## src/rtl/legv8_multicycle_ctrl.sv

```systemverilog
// Multicycle LEGv8 control unit: FETCH/EXEC/MEM_LD/MEM_ST/HALT sequencer with memory wait timeout.
// Optional B.cond decode is enabled by defining LEGV8_BCOND_EN.
module legv8_multicycle_ctrl #(
  parameter int unsigned MemTimeout = 255,
  parameter int unsigned ToW        = 8
) (
  input  logic        clock_i,
  input  logic        reset_i,
  input  logic [31:0] ir_out_i,
  input  logic [3:0]  status_i,
  input  logic [3:0]  sr_out_i,
  input  logic        mem_ready_i,
  output logic [4:0]  da_o,
  output logic [4:0]  sa_o,
  output logic [4:0]  sb_o,
  output logic        w_o,
  output logic        il_o,
  output logic        sl_o,
  output logic [4:0]  fs_o,
  output logic        c0_o,
  output logic [1:0]  ps_o,
  output logic        pc_sel_o,
  output logic        b_sel_o,
  output logic        en_alu_o,
  output logic        en_b_o,
  output logic        en_pc_o,
  output logic        en_addr_alu_o,
  output logic        en_addr_pc_o,
  output logic [63:0] constant_o,
  output logic        mem_read_o,
  output logic        mem_write_o,
  output logic        halted_o,
  output logic        fault_o
);

  typedef enum logic [2:0] {StFetch, StExec, StMemLd, StMemSt, StHalt} state_e;

  localparam logic [4:0] FsAnd = 5'b00000;
  localparam logic [4:0] FsOrr = 5'b00100;
  localparam logic [4:0] FsAdd = 5'b01000;
  localparam logic [4:0] FsSub = 5'b01010;

  state_e         state_q, state_d;
  logic [ToW-1:0] cnt_q, cnt_d;
  logic           fault_q, fault_d;

  logic [10:0] op11;
  logic [9:0]  op10;
  logic [7:0]  op8;
  logic [5:0]  op6;
  assign op11 = ir_out_i[31:21];
  assign op10 = ir_out_i[31:22];
  assign op8  = ir_out_i[31:24];
  assign op6  = ir_out_i[31:26];

  logic is_add, is_sub, is_and, is_orr, is_adds, is_subs, is_addi, is_subi;
  logic is_ldur, is_stur, is_b, is_cbz, is_cbnz, is_rtype, is_legal, cb_taken;
  assign is_add   = (op11 == 11'b10001011000);
  assign is_sub   = (op11 == 11'b11001011000);
  assign is_and   = (op11 == 11'b10001010000);
  assign is_orr   = (op11 == 11'b10101010000);
  assign is_adds  = (op11 == 11'b10101011000);
  assign is_subs  = (op11 == 11'b11101011000);
  assign is_addi  = (op10 == 10'b1001000100);
  assign is_subi  = (op10 == 10'b1101000100);
  assign is_ldur  = (op11 == 11'b11111000010);
  assign is_stur  = (op11 == 11'b11111000000);
  assign is_b     = (op6 == 6'b000101);
  assign is_cbz   = (op8 == 8'b10110100);
  assign is_cbnz  = (op8 == 8'b10110101);
  assign is_rtype = is_add | is_sub | is_and | is_orr | is_adds | is_subs;
  assign cb_taken = is_cbz ? status_i[0] : ~status_i[0];

  logic is_bcond, bcond_taken;
`ifdef LEGV8_BCOND_EN
  // Flags are {V,C,N,Z}.
  assign is_bcond = (op8 == 8'b01010100);
  always_comb begin
    bcond_taken = 1'b0;
    case (ir_out_i[3:0])
      4'b0000: bcond_taken = sr_out_i[0];
      4'b0001: bcond_taken = ~sr_out_i[0];
      4'b1010: bcond_taken = (sr_out_i[1] == sr_out_i[3]);
      4'b1011: bcond_taken = (sr_out_i[1] != sr_out_i[3]);
      default: bcond_taken = 1'b0;
    endcase
  end
`else
  assign is_bcond    = 1'b0;
  assign bcond_taken = 1'b0;
  logic unused_sr;
  assign unused_sr = ^sr_out_i;
`endif

  logic unused_status;
  assign unused_status = ^status_i[3:1];

  assign is_legal = is_rtype | is_addi | is_subi | is_ldur | is_stur | is_b | is_cbz | is_cbnz |
                    is_bcond;

  logic wait_st, timeout;
  assign wait_st = (state_q == StFetch) || (state_q == StMemLd) || (state_q == StMemSt);
  assign timeout = wait_st && !mem_ready_i && (cnt_q == ToW'(MemTimeout));

  always_ff @(posedge clock_i or posedge reset_i) begin
    if (reset_i) begin
      state_q <= StFetch;
      cnt_q   <= '0;
      fault_q <= 1'b0;
    end else begin
      state_q <= state_d;
      cnt_q   <= cnt_d;
      fault_q <= fault_d;
    end
  end

  always_comb begin
    state_d = state_q;
    case (state_q)
      StFetch: begin
        if (mem_ready_i)  state_d = StExec;
        else if (timeout) state_d = StHalt;
      end
      StExec: begin
        if (is_ldur)       state_d = StMemLd;
        else if (is_stur)  state_d = StMemSt;
        else if (is_legal) state_d = StFetch;
        else               state_d = StHalt;
      end
      StMemLd, StMemSt: begin
        if (mem_ready_i)  state_d = StFetch;
        else if (timeout) state_d = StHalt;
      end
      default: state_d = StHalt;
    endcase
    // Any state change restarts the wait count for the next access.
    if (state_d != state_q)            cnt_d = '0;
    else if (wait_st && !mem_ready_i)  cnt_d = cnt_q + ToW'(1);
    else                               cnt_d = cnt_q;
    fault_d = fault_q | timeout;
  end

  always_comb begin
    da_o = '0; sa_o = '0; sb_o = '0;
    w_o = 1'b0; il_o = 1'b0; sl_o = 1'b0;
    fs_o = '0; c0_o = 1'b0; ps_o = 2'b00;
    pc_sel_o = 1'b0; b_sel_o = 1'b0;
    en_alu_o = 1'b0; en_b_o = 1'b0; en_pc_o = 1'b0;
    en_addr_alu_o = 1'b0; en_addr_pc_o = 1'b0;
    constant_o = '0;
    mem_read_o = 1'b0; mem_write_o = 1'b0;
    halted_o = 1'b0; fault_o = 1'b0;
    if (!reset_i) begin
      fault_o = fault_q;
      case (state_q)
        StFetch: begin
          en_addr_pc_o = 1'b1;
          mem_read_o   = 1'b1;
          il_o         = mem_ready_i;
        end
        StExec: begin
          if (is_rtype) begin
            sa_o = ir_out_i[9:5]; sb_o = ir_out_i[20:16]; da_o = ir_out_i[4:0];
            en_alu_o = 1'b1; w_o = 1'b1; ps_o = 2'b01;
            sl_o = is_adds | is_subs;
            if (is_sub | is_subs)      begin fs_o = FsSub; c0_o = 1'b1; end
            else if (is_and)           fs_o = FsAnd;
            else if (is_orr)           fs_o = FsOrr;
            else                       fs_o = FsAdd;
          end else if (is_addi | is_subi) begin
            sa_o = ir_out_i[9:5]; da_o = ir_out_i[4:0];
            b_sel_o = 1'b1; constant_o = {52'b0, ir_out_i[21:10]};
            en_alu_o = 1'b1; w_o = 1'b1; ps_o = 2'b01;
            fs_o = is_subi ? FsSub : FsAdd;
            c0_o = is_subi;
          end else if (is_b) begin
            constant_o = {{38{ir_out_i[25]}}, ir_out_i[25:0]};
            pc_sel_o = 1'b1; ps_o = 2'b11;
          end else if (is_cbz | is_cbnz) begin
            sa_o = ir_out_i[4:0]; sb_o = 5'd31; fs_o = FsAdd;
            if (cb_taken) begin
              constant_o = {{45{ir_out_i[23]}}, ir_out_i[23:5]};
              pc_sel_o = 1'b1; ps_o = 2'b11;
            end else begin
              ps_o = 2'b01;
            end
          end else if (is_bcond) begin
            if (bcond_taken) begin
              constant_o = {{45{ir_out_i[23]}}, ir_out_i[23:5]};
              pc_sel_o = 1'b1; ps_o = 2'b11;
            end else begin
              ps_o = 2'b01;
            end
          end
        end
        StMemLd, StMemSt: begin
          sa_o = ir_out_i[9:5]; b_sel_o = 1'b1; fs_o = FsAdd; en_addr_alu_o = 1'b1;
          constant_o = {{55{ir_out_i[20]}}, ir_out_i[20:12]};
          if (state_q == StMemLd) begin
            mem_read_o = 1'b1;
            if (mem_ready_i) begin da_o = ir_out_i[4:0]; w_o = 1'b1; ps_o = 2'b01; end
          end else begin
            sb_o = ir_out_i[4:0]; en_b_o = 1'b1; mem_write_o = 1'b1;
            if (mem_ready_i) ps_o = 2'b01;
          end
        end
        default: halted_o = 1'b1;
      endcase
    end
  end

endmodule

```

## config.mk

```make
export PLATFORM = ihp-sg13g2
export DESIGN_NAME = legv8_multicycle_ctrl
export DESIGN_NICKNAME = d
export VERILOG_FILES = /design/src/rtl/legv8_multicycle_ctrl.sv
export SDC_FILE = /design/constraint.sdc
export NUM_CORES = 1
export LEC_CHECK = 0
export ABC_AREA = 1
export BUFFER_PORTS_ARGS = -buffer_cell sg13g2_buf_2
export CAP_MARGIN = 30
export CORE_MARGIN = 24
export CORE_UTILIZATION = 40
export DETAILED_ROUTE_END_ITERATION = 8
export PLACE_DENSITY_LB_ADDON = 0.25
export SLEW_MARGIN = 20
export SYNTH_ARGS = -nofsm -noshare
export SYNTH_HDL_FRONTEND = slang
export SYNTH_SLANG_ARGS = --single-unit
```

## constraint.sdc

```tcl
create_clock -name clock_i -period 5.4 [get_ports clock_i]
set_input_delay 1.62 -clock clock_i [delete_from_list [all_inputs] [get_ports clock_i]]
set_output_delay 1.62 -clock clock_i [all_outputs]
set_load 0.05 [all_outputs]
```

### Yosys cells after proc, flatten, opt, wreduce, memory -nomap -nowiden

Index checks and enable logic that the tools add are counted.

| operators by class | value |
|---|---|
| reductions and logical operators | 9 |
| mux-type cells | 95 |
| bitwise operators | 18 |
| equal/unequal tests | 18 |
| add/sub/neg operators | 1 |

Operators with widths:

| kind | count |
|---|---|
| 2-to-1 mux 64 bit | 6 |
| one-hot mux 64 bit (2 select lines) | 1 |
| 2-to-1 mux 5 bit | 18 |
| == test 11 bit (second input constant) | 8 |
| 2-to-1 mux 1 bit | 40 |
| one-hot mux 5 bit (2 select lines) | 4 |
| == test 8 bit (second input constant) | 3 |
| 2-to-1 mux 4 bit | 6 |
| == test 10 bit (second input constant) | 2 |
| 2-to-1 mux 3 bit | 6 |
| OR 1 bit | 17 |
| 2-to-1 mux 8 bit | 2 |
| 2-to-1 mux 2 bit | 7 |
| one-hot mux 3 bit (3 select lines) | 1 |
| adder 8 x 1 -> 8 bit (second input constant) | 1 |
| == test 3 x 2 -> 1 bit (second input constant) | 2 |
| == test 6 x 3 -> 1 bit (second input constant) | 1 |
| one-hot mux 1 bit (2 select lines) | 3 |
| one-hot mux 2 bit (2 select lines) | 1 |
| OR reduction 4 bit | 1 |
| == test 3 x 1 -> 1 bit (second input constant) | 1 |
| logical NOT 3 bit | 1 |
| != test 3 bit | 1 |
| logical AND 1 bit | 2 |
| other kinds (5) | 6 |

| word-level totals | value |
|---|---|
| input bits | 43 |
| flip-flop bits (word level) | 12 |
| output and inout port bits | 101 |
| word-level logic and storage cells | 144 |

### Longest topological paths before layout

Gate-level depths: netlist of run 1.

| depth | value |
|---|---|
| depth in word-level cells | 19 |
| gate-level depth with buffers | 10 |
| depth with buffers taken out | 9 |

### Worst setup path after synthesis of run 1

OpenSTA, ideal clock, no wires.

| timing | value |
|---|---|
| path kind | input to output |
| start | in reset_i |
| end | out constant_o[26] |
| data arrival time | 3.753 ns |
| stages on the path | 7 |
| data required time | 3.780 ns |
| path slack | 0.027 ns |
| path buffers | 2 |
| path through | buf_2 > inv_1 > nand2_1 > nor2_2 > inv_1 > o21ai_1 > buf_1 |

| between the ends | value |
|---|---|
| word-level cells in the longest chain between the ends | 1 |

Ends and longest elaborated chain:

| what | RTL line | RTL |
|---|---|---|
| from (decl) | 8 | `input logic reset_i,` |
| 2-to-1 mux 64 bit | 153 | `if (!reset_i) begin` |
| to (decl) | 29 | `output logic [63:0] constant_o,` |

No other way between the ends.

### Final worst setup path of run 1

| timing | value |
|---|---|
| start | in ir_out_i[27] |
| end | out constant_o[48] |

| between the ends | value |
|---|---|
| word-level cells in the longest chain between the ends | 9 |
| elaborated cells between the ends (all ways) | 26 |
| those cells by class | eq/ne (11); mux (8); bitwise (7) |

Ends and longest elaborated chain:

| what | RTL line | RTL |
|---|---|---|
| from (decl) | 9 | `input logic [31:0] ir_out_i,` |
| == test 11 bit (tied with other cells) | 58 | `assign is_add = (op11 == 11'b10001011000);` |
| OR 1 bit / 2-to-1 mux 1 bit (equally long branches) | 71, 72 |  |
| OR 1 bit / 2-to-1 mux 64 bit (equally long branches) | 71, 181 |  |
| OR 1 bit / 2-to-1 mux 64 bit (equally long branches) | 71, 179 |  |
| OR 1 bit / 2-to-1 mux 64 bit (equally long branches) | 71, 176 |  |
| OR 1 bit / 2-to-1 mux 64 bit (equally long branches) | 71, 170 |  |
| 2-to-1 mux 64 bit * | 162 | `if (is_rtype) begin` |
| one-hot mux 64 bit (2 select lines) * | 155 | `case (state_q)` |
| 2-to-1 mux 64 bit * | 153 |  |

Mark *: on every way between the ends. The rest lies on a longest branch, timed or not.

==> results of run 1 <==
power by group through the flow:
stage	logic (W)	registers (W)	clock network (W)
final	0.0000283	0.000118	0.0000382
after global routing	0.0000309	0.000117	0.0000427
after CTS	0.0000279	0.000118	0.0000398
after detailed placement	0.0000278	0.000119	0
after global placement	0.0000277	0.000119	0
after floorplan	0.0000116	0.000119	0
logic make-up (layout without fill, tap and decap cells):
family | Yosys count | count (layout) | synth area share
and+or+nand+nor | 142 | 142 | 0.381
buffers and inverters | 88 | 189 | 0.195
AOI/OAI and AO/OA | 68 | 68 | 0.215
DFF | 12 | 12 | 0.189
xor gates and xnor gates | 4 | 4 | 0.0186
other | 1 | 3 | 0.00233
critical path, delay by kind of cell:
kind | cells | cell delay, ps
AO/OA/AOI/OAI | 1 | 230
buffers and inverters | 9 | 1030
AND/OR/NAND/NOR | 4 | 520
cells in the mapped netlist:
cell type,count
buf_2,3
nand2_1,54
and2_1,4
nor3_2,1
inv_4,3
buf_1,48
nand4_1,2
a21oi_2,1
nand3_1,15
o21ai_1,16
nor2_1,26
or2_1,1
nand3b_1,1
nor4_1,1
inv_1,33
nor2b_1,9
nand2b_1,3
a22oi_1,20
nand2_2,2
inv_8,1
nor2_2,4
nor4_2,1
a21oi_1,28
tielo,1
and3_1,1
dfrbpq_1,12
nor3_1,17
a21o_1,3
xnor2_1,4
routing by layer:
metal   share of wire  wire length [microns]  vias up  GRT usage
Metal5              0                      0        -          0
Metal4          0.025                    265        0    0.00101
Metal3           0.42                   4490       61      0.114
Metal2           0.56                   5960      995      0.199
Metal1              -                      -     1208          -
through the flow:
stage                     worst slack (ps)  total power [W]  instance area [sq um]  utilization
after floorplan                       26.7         0.000131                   3130            -
after global placement                 440         0.000147                   4110        0.563
after detailed placement               401         0.000147                   4110        0.563
after CTS                              381         0.000185                   4150        0.569
after global routing                   160         0.000191                   4150        0.569
final                                  372         0.000184                   4150        0.569
final cells by class:
| cell class | instances | area, sq um |
|---|---|---|
| clock buffers | 3 | 43.5 |
| tie cells | 3 | 21.8 |
| repair buffers | 149 | 1360 |
| fillers | 466 | 3150 |
| inverters | 37 | 230 |
| flip-flops and latches | 12 | 588 |
| multi-input cells | 214 | 1910 |
registers in the layout (all words and copies together), names as in the netlist:
register	cells
fault_q	1
cnt_q	8
state_q	3
path summary, 6_finish.rpt:
| path | depth (start not counted) | start | slack, ps | endpoint |
|---|---|---|---|---|
| min | 2 | fault_q | 290 | fault_q |
| max | 14 | ir_out_i[27] | 370 | constant_o[48] |
| max reg2reg | 7 | state_q[0] | 4120 | cnt_q[1] |
| min reg2reg | 2 | fault_q | 290 | fault_q |
| min in group asynchronous | 2 | reset_i | 1860 | state_q[0] |
| max in group asynchronous | 3 | reset_i | 3270 | cnt_q[6] |
==> flow_summary_export.csv, run 1 <==
group,metric,value,unit
status,run_status,"complete, no violations",
yosys,synth_top_cell_by_area,"dfrbpq_1",
sta,slew_viol_final,0,
yosys,yosysUniqueCellTypes,29,
sta,setup_viol,0,
clocking,numClockSinks,12,
placed_design,detailed_place_hpwl,9430,microns
worst_setup_path,cp.arrival,3410,ps
power,clock_power_share,0.208,
die,chipWidth,136,microns
worst_setup_path,cpMostUsedCell,"buf_2",
finish,finalNetCount,463,
sta,fin_skew,1.53,ps
grt,first_global_vias,2236,
worst_setup_path,crit_path_max_fanout,8,
power,switching_portion_of_total_power,0.194,
worst_setup_path,slowest_stage_delay_cp,230,ps
yosys,netlist_area,3120,sq um
placed_design,gp_congestion,0.592,
route,post-route-drc-count,0,
sta,holdWs,294,ps
route,wirelength,10700,microns
finish,share_of_cells_above_drive_strength_1,0.364,
die,io_pins,144,
die,design.die.area,18600,sq um
die,core,7300,sq um
route,drt-initial-drc-count,129,
clocking,htree_levels,1,
clocking,clock_path_buffers,2,
route,routed_via_density,5.42,
sta,max_clock_freq,0.199,GHz
clocking,cts_hold_buf,0,
clocking,cts_root_buffer,"buf_4",
worst_setup_path,cp-start-kind,"input port",
finish,antenna_fix_cells,0,
sta,tns,0,ps
yosys,ys.warnings.count,1,
worst_setup_path,crit_path_end_kind,"primary output",
worst_setup_path,crit_path_top_delay_cell,"o21ai_1",
route,ant_nets,0,
clocking,clkLatencyLatePin,170,ps
finish,highest_count_cells_in_the_layout_ignoring_fill_and_taps,"buf_2 (134), nand2_1 (54), inv_1 (33), a21oi_1 (28), nor2_1 (26)",
clocking,postCtsResizedCells,0,
worst_setup_path,critPathKind,"in -> out",
die,placement_rows,22,
route,detailed_route_via_count,2264,
route,drt_first_pass_iters,4,
finish,area_growth_syn_to_layout,33.4,%
power,switching_power_summed_over_all_nets,0.0000358,W
grt,grt_pass1_wl,15500,microns
yosys,synthesis.instances,315,
clocking,cts_made_buffers,3,
sta,number_of_max_fanout_violations_in_the_final_report,0,
grt,grt_max_degree,9,
sta,max_slew.worst_pin.slew,303,ps
clocking,clk_transition_reported_paths,40,ps
finish,layout.cells.most_common,"buf_2",
sta,final_period_minus_worst_setup_slack,5030,ps
sta,final.period_utilization,0.931,
clocking,postCtsSetupRepairBufs,0,
power,leakagePower,216,nW
die,starting_density_of_the_core,0.426,
sta,rsz0062_at_grt,"false",
clocking,tritoncts,"built",
yosys,ys_ff_latch,12,
worst_setup_path,crit_path_cell_trace,"buf_2 -> inv_1 -> nand2_1 -> nor4_2 -> nand2_1 -> nor2_2 -> inv_1 -> o21ai_1 -> buf_8 -> buf_8 -> buf_2 -> buf_1 -> buf_1 -> buf_2",
sta,timing_hold_violations_final,0,
die,die-height,136,microns
power,worst_ir_drop_vdd,0.565,mV
grt,antenna_found_initial,0,
placed_design,dp.cells,415,
power,power_density,44.3,nW/um^2
worst_setup_path,cp.required,3780,ps
run,max_cap_violations,0,
grt,global_route.overflow_total,0,
power,share_seq_of_total_power,0.639,
hold_path,hold_path.class,"reg -> reg",
grt,gr-usage-all-layers,0.0760,
power,power_frac_comb,0.153,
yosys,syn-mean-instance-area,9.89,sq um
die,nWellTaps,0,
yosys,synth.top_cell.area_share,0.189,
route,avgRoutedWirePerCell,25.6,microns
sta,headroom_to_the_max_slew_limit,0.879,
power,internal-power,0.000148,W
finish,fin_cells,418,
yosys,synth.area.top_cells,"dfrbpq_1 (19%), nand2_1 (13%), buf_1 (11%)",
yosys,ys_seq_area_frac,0.189,
placed_design,port_buffers,133,
Note: power is estimated with default switching activity, not from simulation.
==> inputs of run 2 (changes only) <==
--- a/config.mk
+++ b/config.mk
@@ -5,7 +5,6 @@
 export SDC_FILE = /design/constraint.sdc
 export NUM_CORES = 1
 export LEC_CHECK = 0
-export ABC_AREA = 1
 export BUFFER_PORTS_ARGS = -buffer_cell sg13g2_buf_2
 export CAP_MARGIN = 30
 export CORE_MARGIN = 24
==> flow_summary_export.csv, run 2 <==
group,metric,value,unit
die,core,7300,sq um
worst_setup_path,worstReg2RegStart,"cnt_q[2]",
clocking,postCtsResizedCells,0,
yosys,synth_top_cell_by_area,"dfrbpq_1",
worst_setup_path,cp.arrival,3300,ps
sta,timing_hold_violations_final,0,
route,wirelength,10600,microns
sta,max_clock_freq,0.203,GHz
grt,first_global_vias,2227,
clocking,htree_levels,1,
power,worst_ir_drop_vdd,1.37,mV
yosys,ys_dominant_reg_cell,"dfrbpq_1",
die,starting_density_of_the_core,0.426,
worst_setup_path,crit_path_max_fanout,8,
finish,largest_registers,"cnt_q (8), state_q (3), fault_q (1)",
finish,top_reg_by_flops,"cnt_q",
yosys,ys_seq_area_frac,0.189,
grt,gr-usage-all-layers,0.0743,
worst_setup_path,worst-r2r-setup-slack,4250,ps
yosys,syn-mean-instance-area,11.0,sq um
sta,headroom_to_the_max_slew_limit,0.861,
clocking,cts_made_buffers,3,
sta,fin_skew,1.09,ps
finish,highest_count_cells_in_the_layout_ignoring_fill_and_taps,"buf_2 (133), nand2_1 (40), nor2_1 (24), inv_1 (20), buf_1 (18)",
clocking,clk_transition_reported_paths,40,ps
finish,share_of_cells_above_drive_strength_1,0.381,
grt,global_route.overflow_total,0,
run,max_cap_violations,0,
power,power_density,63.2,nW/um^2
clocking,clkLatencyLatePin,170,ps
yosys,synth.top_cell.area_share,0.189,
yosys,synth.area.top_cells,"dfrbpq_1 (19%), buf_1 (10%), nand2_1 (9.3%)",
route,avgRoutedWirePerCell,27.5,microns
yosys,synthesis.instances,284,
sta,setup_viol,0,
status,run_status,"complete, no violations",
finish,finalNetCount,431,
clocking,clock_path_buffers,2,
die,nWellTaps,0,
clocking,tritoncts,"built",
worst_setup_path,worst_r2r_path_depth,5,
sta,final.period_utilization,0.911,
hold_path,hold_path.class,"reg -> reg",
sta,number_of_max_fanout_violations_in_the_final_report,0,
clocking,postCtsSetupRepairBufs,0,
grt,grt_pass1_wl,15200,microns
yosys,ys_top_cells_by_count,"buf_1 (45), nand2_1 (40), nor2_1 (24)",
placed_design,detailed_place_hpwl,9300,microns
sta,slew_viol_final,0,
worst_setup_path,critPathKind,"in -> out",
worst_setup_path,crit_path_end_kind,"primary output",
route,routed_via_density,5.57,
yosys,ys_ff_latch,12,
placed_design,port_buffers,133,
hold_path,worstHoldStart,"fault_q",
worst_setup_path,rr_endpoint,"cnt_q[6]",
sta,max_slew.worst_pin.slew,347,ps
die,chipWidth,136,microns
finish,layout.cells.most_common,"buf_2",
die,placement_rows,22,
die,io_pins,144,
grt,grt_max_degree,9,
yosys,ys.warnings.count,1,
sta,rsz0062_at_grt,"false",
worst_setup_path,cp-start-kind,"input port",
hold_path,min_delay_path_depth,1,
hold_path,whs_endpoint,"fault_q",
route,drt_first_pass_iters,4,
finish,antenna_fix_cells,0,
route,post-route-drc-count,0,
route,ant_nets,0,
power,leakagePower,225,nW
clocking,cts_hold_buf,0,
route,drt-initial-drc-count,118,
sta,tns,0,ps
worst_setup_path,cp.required,3780,ps
finish,largest_register_ffs,8,
finish,area_growth_syn_to_layout,29.3,%
yosys,synth.most_common_cell,"buf_1",
yosys,netlist_area,3110,sq um
die,die-height,136,microns
clocking,numClockSinks,12,
grt,antenna_found_initial,0,
sta,holdWs,314,ps
clocking,cts_root_buffer,"buf_4",
die,design.die.area,18600,sq um
route,detailed_route_via_count,2150,
placed_design,gp_congestion,0.606,
sta,final_period_minus_worst_setup_slack,4920,ps
yosys,yosysUniqueCellTypes,33,
[run 2: worst max path at each step]
stage,start,to,cells past startpoint
after floorplan,ir_out_i[27],constant_o[26],7
after global placement,ir_out_i[27],constant_o[57],11
after detailed placement,ir_out_i[27],constant_o[55],11
after CTS,ir_out_i[27],constant_o[55],11
after global routing,ir_out_i[27],constant_o[25],11
final,ir_out_i[27],constant_o[55],11
[run 2: per-layer routing]
layer   GRT usage  up-vias  wire length, microns
Metal5          0        -                     0
Metal4          0        0                   183
Metal3      0.139       45                  5540
Metal2      0.159      975                  4910
Metal1          -     1130                     -
[run 2: stage by stage]
step	util	worst slack (ps)	instances	cell area, sq um	total power [W]
2_1_floorplan	-	780	286	3130	0.000191
6_report	0.551	478	386	4030	0.000254
3_3_place_gp	0.545	552	383	3980	0.000217
3_5_place_dp	0.545	484	383	3980	0.000217
4_1_cts	0.551	484	386	4030	0.000255
5_1_grt	0.551	268	386	4030	0.000268
[run 2: area by class of cell]
cell class	count	area, sq um
Fill cell	453	3280
Multi-Input combinational cell	197	1930
Inverter	20	109
Sequential cell	12	588
Timing Repair Buffer	151	1340
Clock buffer	3	43.5
Tie cell	3	21.8
[run 2: kinds of logic (layout without fill, tap and decap cells)]
family / Yosys count / after routing / share of synthesized area
DFF: 12 / 12 / 0.189
buffers and inverters: 74 / 174 / 0.190
other: 1 / 3 / 0.00233
xor gates and xnor gates: 8 / 8 / 0.0373
AOI/OAI and AO/OA: 52 / 52 / 0.190
and+or+nand+nor: 137 / 137 / 0.392
[run 2: power by group]
part	total, W	internal, W	switching, W
sequential	0.000141	0.000133	0.00000811
clock	0.0000378	0.0000204	0.0000172
combinational	0.0000756	0.0000260	0.0000495
[run 2: worst max-delay path, stage by stage]
cell	delay (ps)
buf_2	70
nand2b_1	110
nor4_2	250
nand4_1	160
nand2b_1	140
a21o_1	150
buf_1	160
buf_1	160
buf_1	160
buf_1	160
buf_2	180
==> inputs of run 3 (changes only) <==
--- a/config.mk
+++ b/config.mk
@@ -7,6 +7,7 @@
 export LEC_CHECK = 0
 export BUFFER_PORTS_ARGS = -buffer_cell sg13g2_buf_2
 export CAP_MARGIN = 30
+export CORE_ASPECT_RATIO = 1.2
 export CORE_MARGIN = 24
 export CORE_UTILIZATION = 40
 export DETAILED_ROUTE_END_ITERATION = 8
==> flow_summary_export.csv, run 3 (synthesis results as in run 2) <==
group,metric,value,unit
clocking,numClockSinks,12,
placed_design,preCtsSetupSlack,453,ps
worst_setup_path,cpMostUsedCell,"buf_1",
clocking,postCtsResizedCells,0,
clocking,clkLatencyLatePin,170,ps
worst_setup_path,worst_path_dominant_cell_family,"buffers and inverters",
clocking,htree_levels,1,
clocking,cts_hold_buf,0,
die,placement_rows,24,
clocking,tritoncts,"built",
power,power_density,63.1,nW/um^2
sta,max_clock_freq,0.203,GHz
placed_design,port_buffers,133,
worst_setup_path,crit_path_end_kind,"primary output",
route,drt-initial-drc-count,162,
sta,headroom_to_the_max_slew_limit,0.871,
route,avgRoutedWirePerCell,27.6,microns
die,starting_density_of_the_core,0.428,
power,worst_ir_drop_vdd,0.676,mV
worst_setup_path,crit_path_top_delay_cell,"nor4_2",
placed_design,gp_congestion,0.598,
clocking,cts_made_buffers,3,
worst_setup_path,worst-r2r-setup-slack,4270,ps
worst_setup_path,cp-start-kind,"input port",
worst_setup_path,slowest_stage_delay_cp,250,ps
clocking,cts_root_buffer,"buf_4",
finish,antenna_fix_cells,0,
finish,largest_registers,"cnt_q (8), state_q (3), fault_q (1)",
power,leakagePower,223,nW
route,drt_first_pass_iters,4,
route,post-route-drc-count,0,
worst_setup_path,critPathKind,"in -> out",
die,nWellTaps,0,
die,io_pins,144,
sta,tns,0,ps
route,ant_nets,0,
die,core,7270,sq um
sta,slew_viol_final,0,
sta,timing_hold_violations_final,0,
grt,gr-usage-all-layers,0.0758,
finish,fin_cells,384,
route,routed_via_density,5.57,
grt,grt_pass1_wl,15700,microns
worst_setup_path,crit_path_cell_trace,"buf_2 -> nand2b_1 -> nor4_2 -> nand4_1 -> nand2b_1 -> a21o_1 -> buf_1 -> buf_1 -> buf_1 -> buf_1 -> buf_2",
route,wirelength,10600,microns
sta,final_period_minus_worst_setup_slack,4930,ps
die,design.die.area,18600,sq um
finish,highest_count_cells_in_the_layout_ignoring_fill_and_taps,"buf_2 (133), nand2_1 (40), nor2_1 (24), inv_1 (20), buf_1 (16)",
die,die-height,145,microns
worst_setup_path,critical_path.n_buffers_inverters,6,
finish,largest_register_ffs,8,
worst_setup_path,cp.required,3780,ps
sta,rsz0062_at_grt,"false",
clocking,postCtsSetupRepairBufs,0,
clocking,clock_path_buffers,2,
sta,max_slew.worst_pin.slew,322,ps
run,max_cap_violations,0,
sta,final.period_utilization,0.914,
route,detailed_route_via_count,2139,
hold_path,hold_path.class,"reg -> reg",
sta,setup_viol,0,
status,run_status,"complete, no violations",
die,chipWidth,129,microns
sta,layout_setup_ws,467,ps
finish,layout.cells.most_common,"buf_2",
finish,area_growth_syn_to_layout,28.8,%
sta,fin_skew,2.74,ps
grt,global_route.overflow_total,0,
clocking,clk_transition_reported_paths,40,ps
worst_setup_path,cp.arrival,3310,ps
grt,first_global_vias,2132,
worst_setup_path,crit_path_max_fanout,8,
sta,number_of_max_fanout_violations_in_the_final_report,0,
finish,nFillCells,467,
placed_design,detailed_place_hpwl,9330,microns
finish,share_of_cells_above_drive_strength_1,0.383,
grt,grt_max_degree,9,
finish,top_reg_by_flops,"cnt_q",
finish,finalNetCount,429,
placed_design,dp.cells,381,
grt,antenna_found_initial,0,
## run 3: cell types whose count changed in the layout (fill, tap and decap cells not counted), sizes merged
cell and change:
buf -2
## run 3: final timing paths
check / start / endpoint / cells past startpoint
setup / recovery: ir_out_i[27] / constant_o[37] / 11
hold / removal: cnt_q[7] / cnt_q[7] / 2
setup reg to reg: state_q[2] / cnt_q[4] / 5
hold reg to reg: cnt_q[7] / cnt_q[7] / 2
max in group asynchronous: reset_i / cnt_q[5] / 3
min in group asynchronous: reset_i / state_q[0] / 2
## run 3: metal layers
metal / GRT usage / wire (microns) / vias up
Metal1: - / - / 1128
Metal2: 0.194 / 5830 / 951
Metal3: 0.116 / 4490 / 60
Metal4: 0 / 284 / 0
Metal5: 0 / 0 / -
## run 3: metrics by stage
| step | total power (W) | utilization | hold slack [ps] | cell area, sq um |
|---|---|---|---|---|
| 6_report | 0.000253 | 0.552 | 305 | 4010 |
| 3_3_place_gp | 0.000216 | 0.546 | 287 | 3970 |
| 5_1_grt | 0.000267 | 0.552 | 336 | 4010 |
| 2_1_floorplan | 0.000191 | - | 265 | 3130 |
| 3_5_place_dp | 0.000217 | 0.546 | 288 | 3970 |
| 4_1_cts | 0.000255 | 0.552 | 319 | 4010 |
## run 3: final cells by class
| cell class | count | area [sq um] | area share |
|---|---|---|---|
| Multi-Input combinational cell | 197 | 1930 | 0.480 |
| Timing Repair Buffer | 149 | 1320 | 0.330 |
| Clock buffer | 3 | 43.5 | 0.0109 |
| Sequential cell | 12 | 588 | 0.147 |
| Inverter | 20 | 109 | 0.0271 |
| Tie cell | 3 | 21.8 | 0.00543 |
## run 3: where the power goes
group | switching [W] | internal (W)
Clock | 0.0000166 | 0.0000204
Sequential | 0.00000845 | 0.000133
Combinational | 0.0000486 | 0.0000258
## run 3: worst min-delay path, delay by kind of cell, from the launching register on
kind	cells	cell delay, ps
DFF	1	180
AOI/OAI and AO/OA	1	50
and+or+nand+nor	1	40
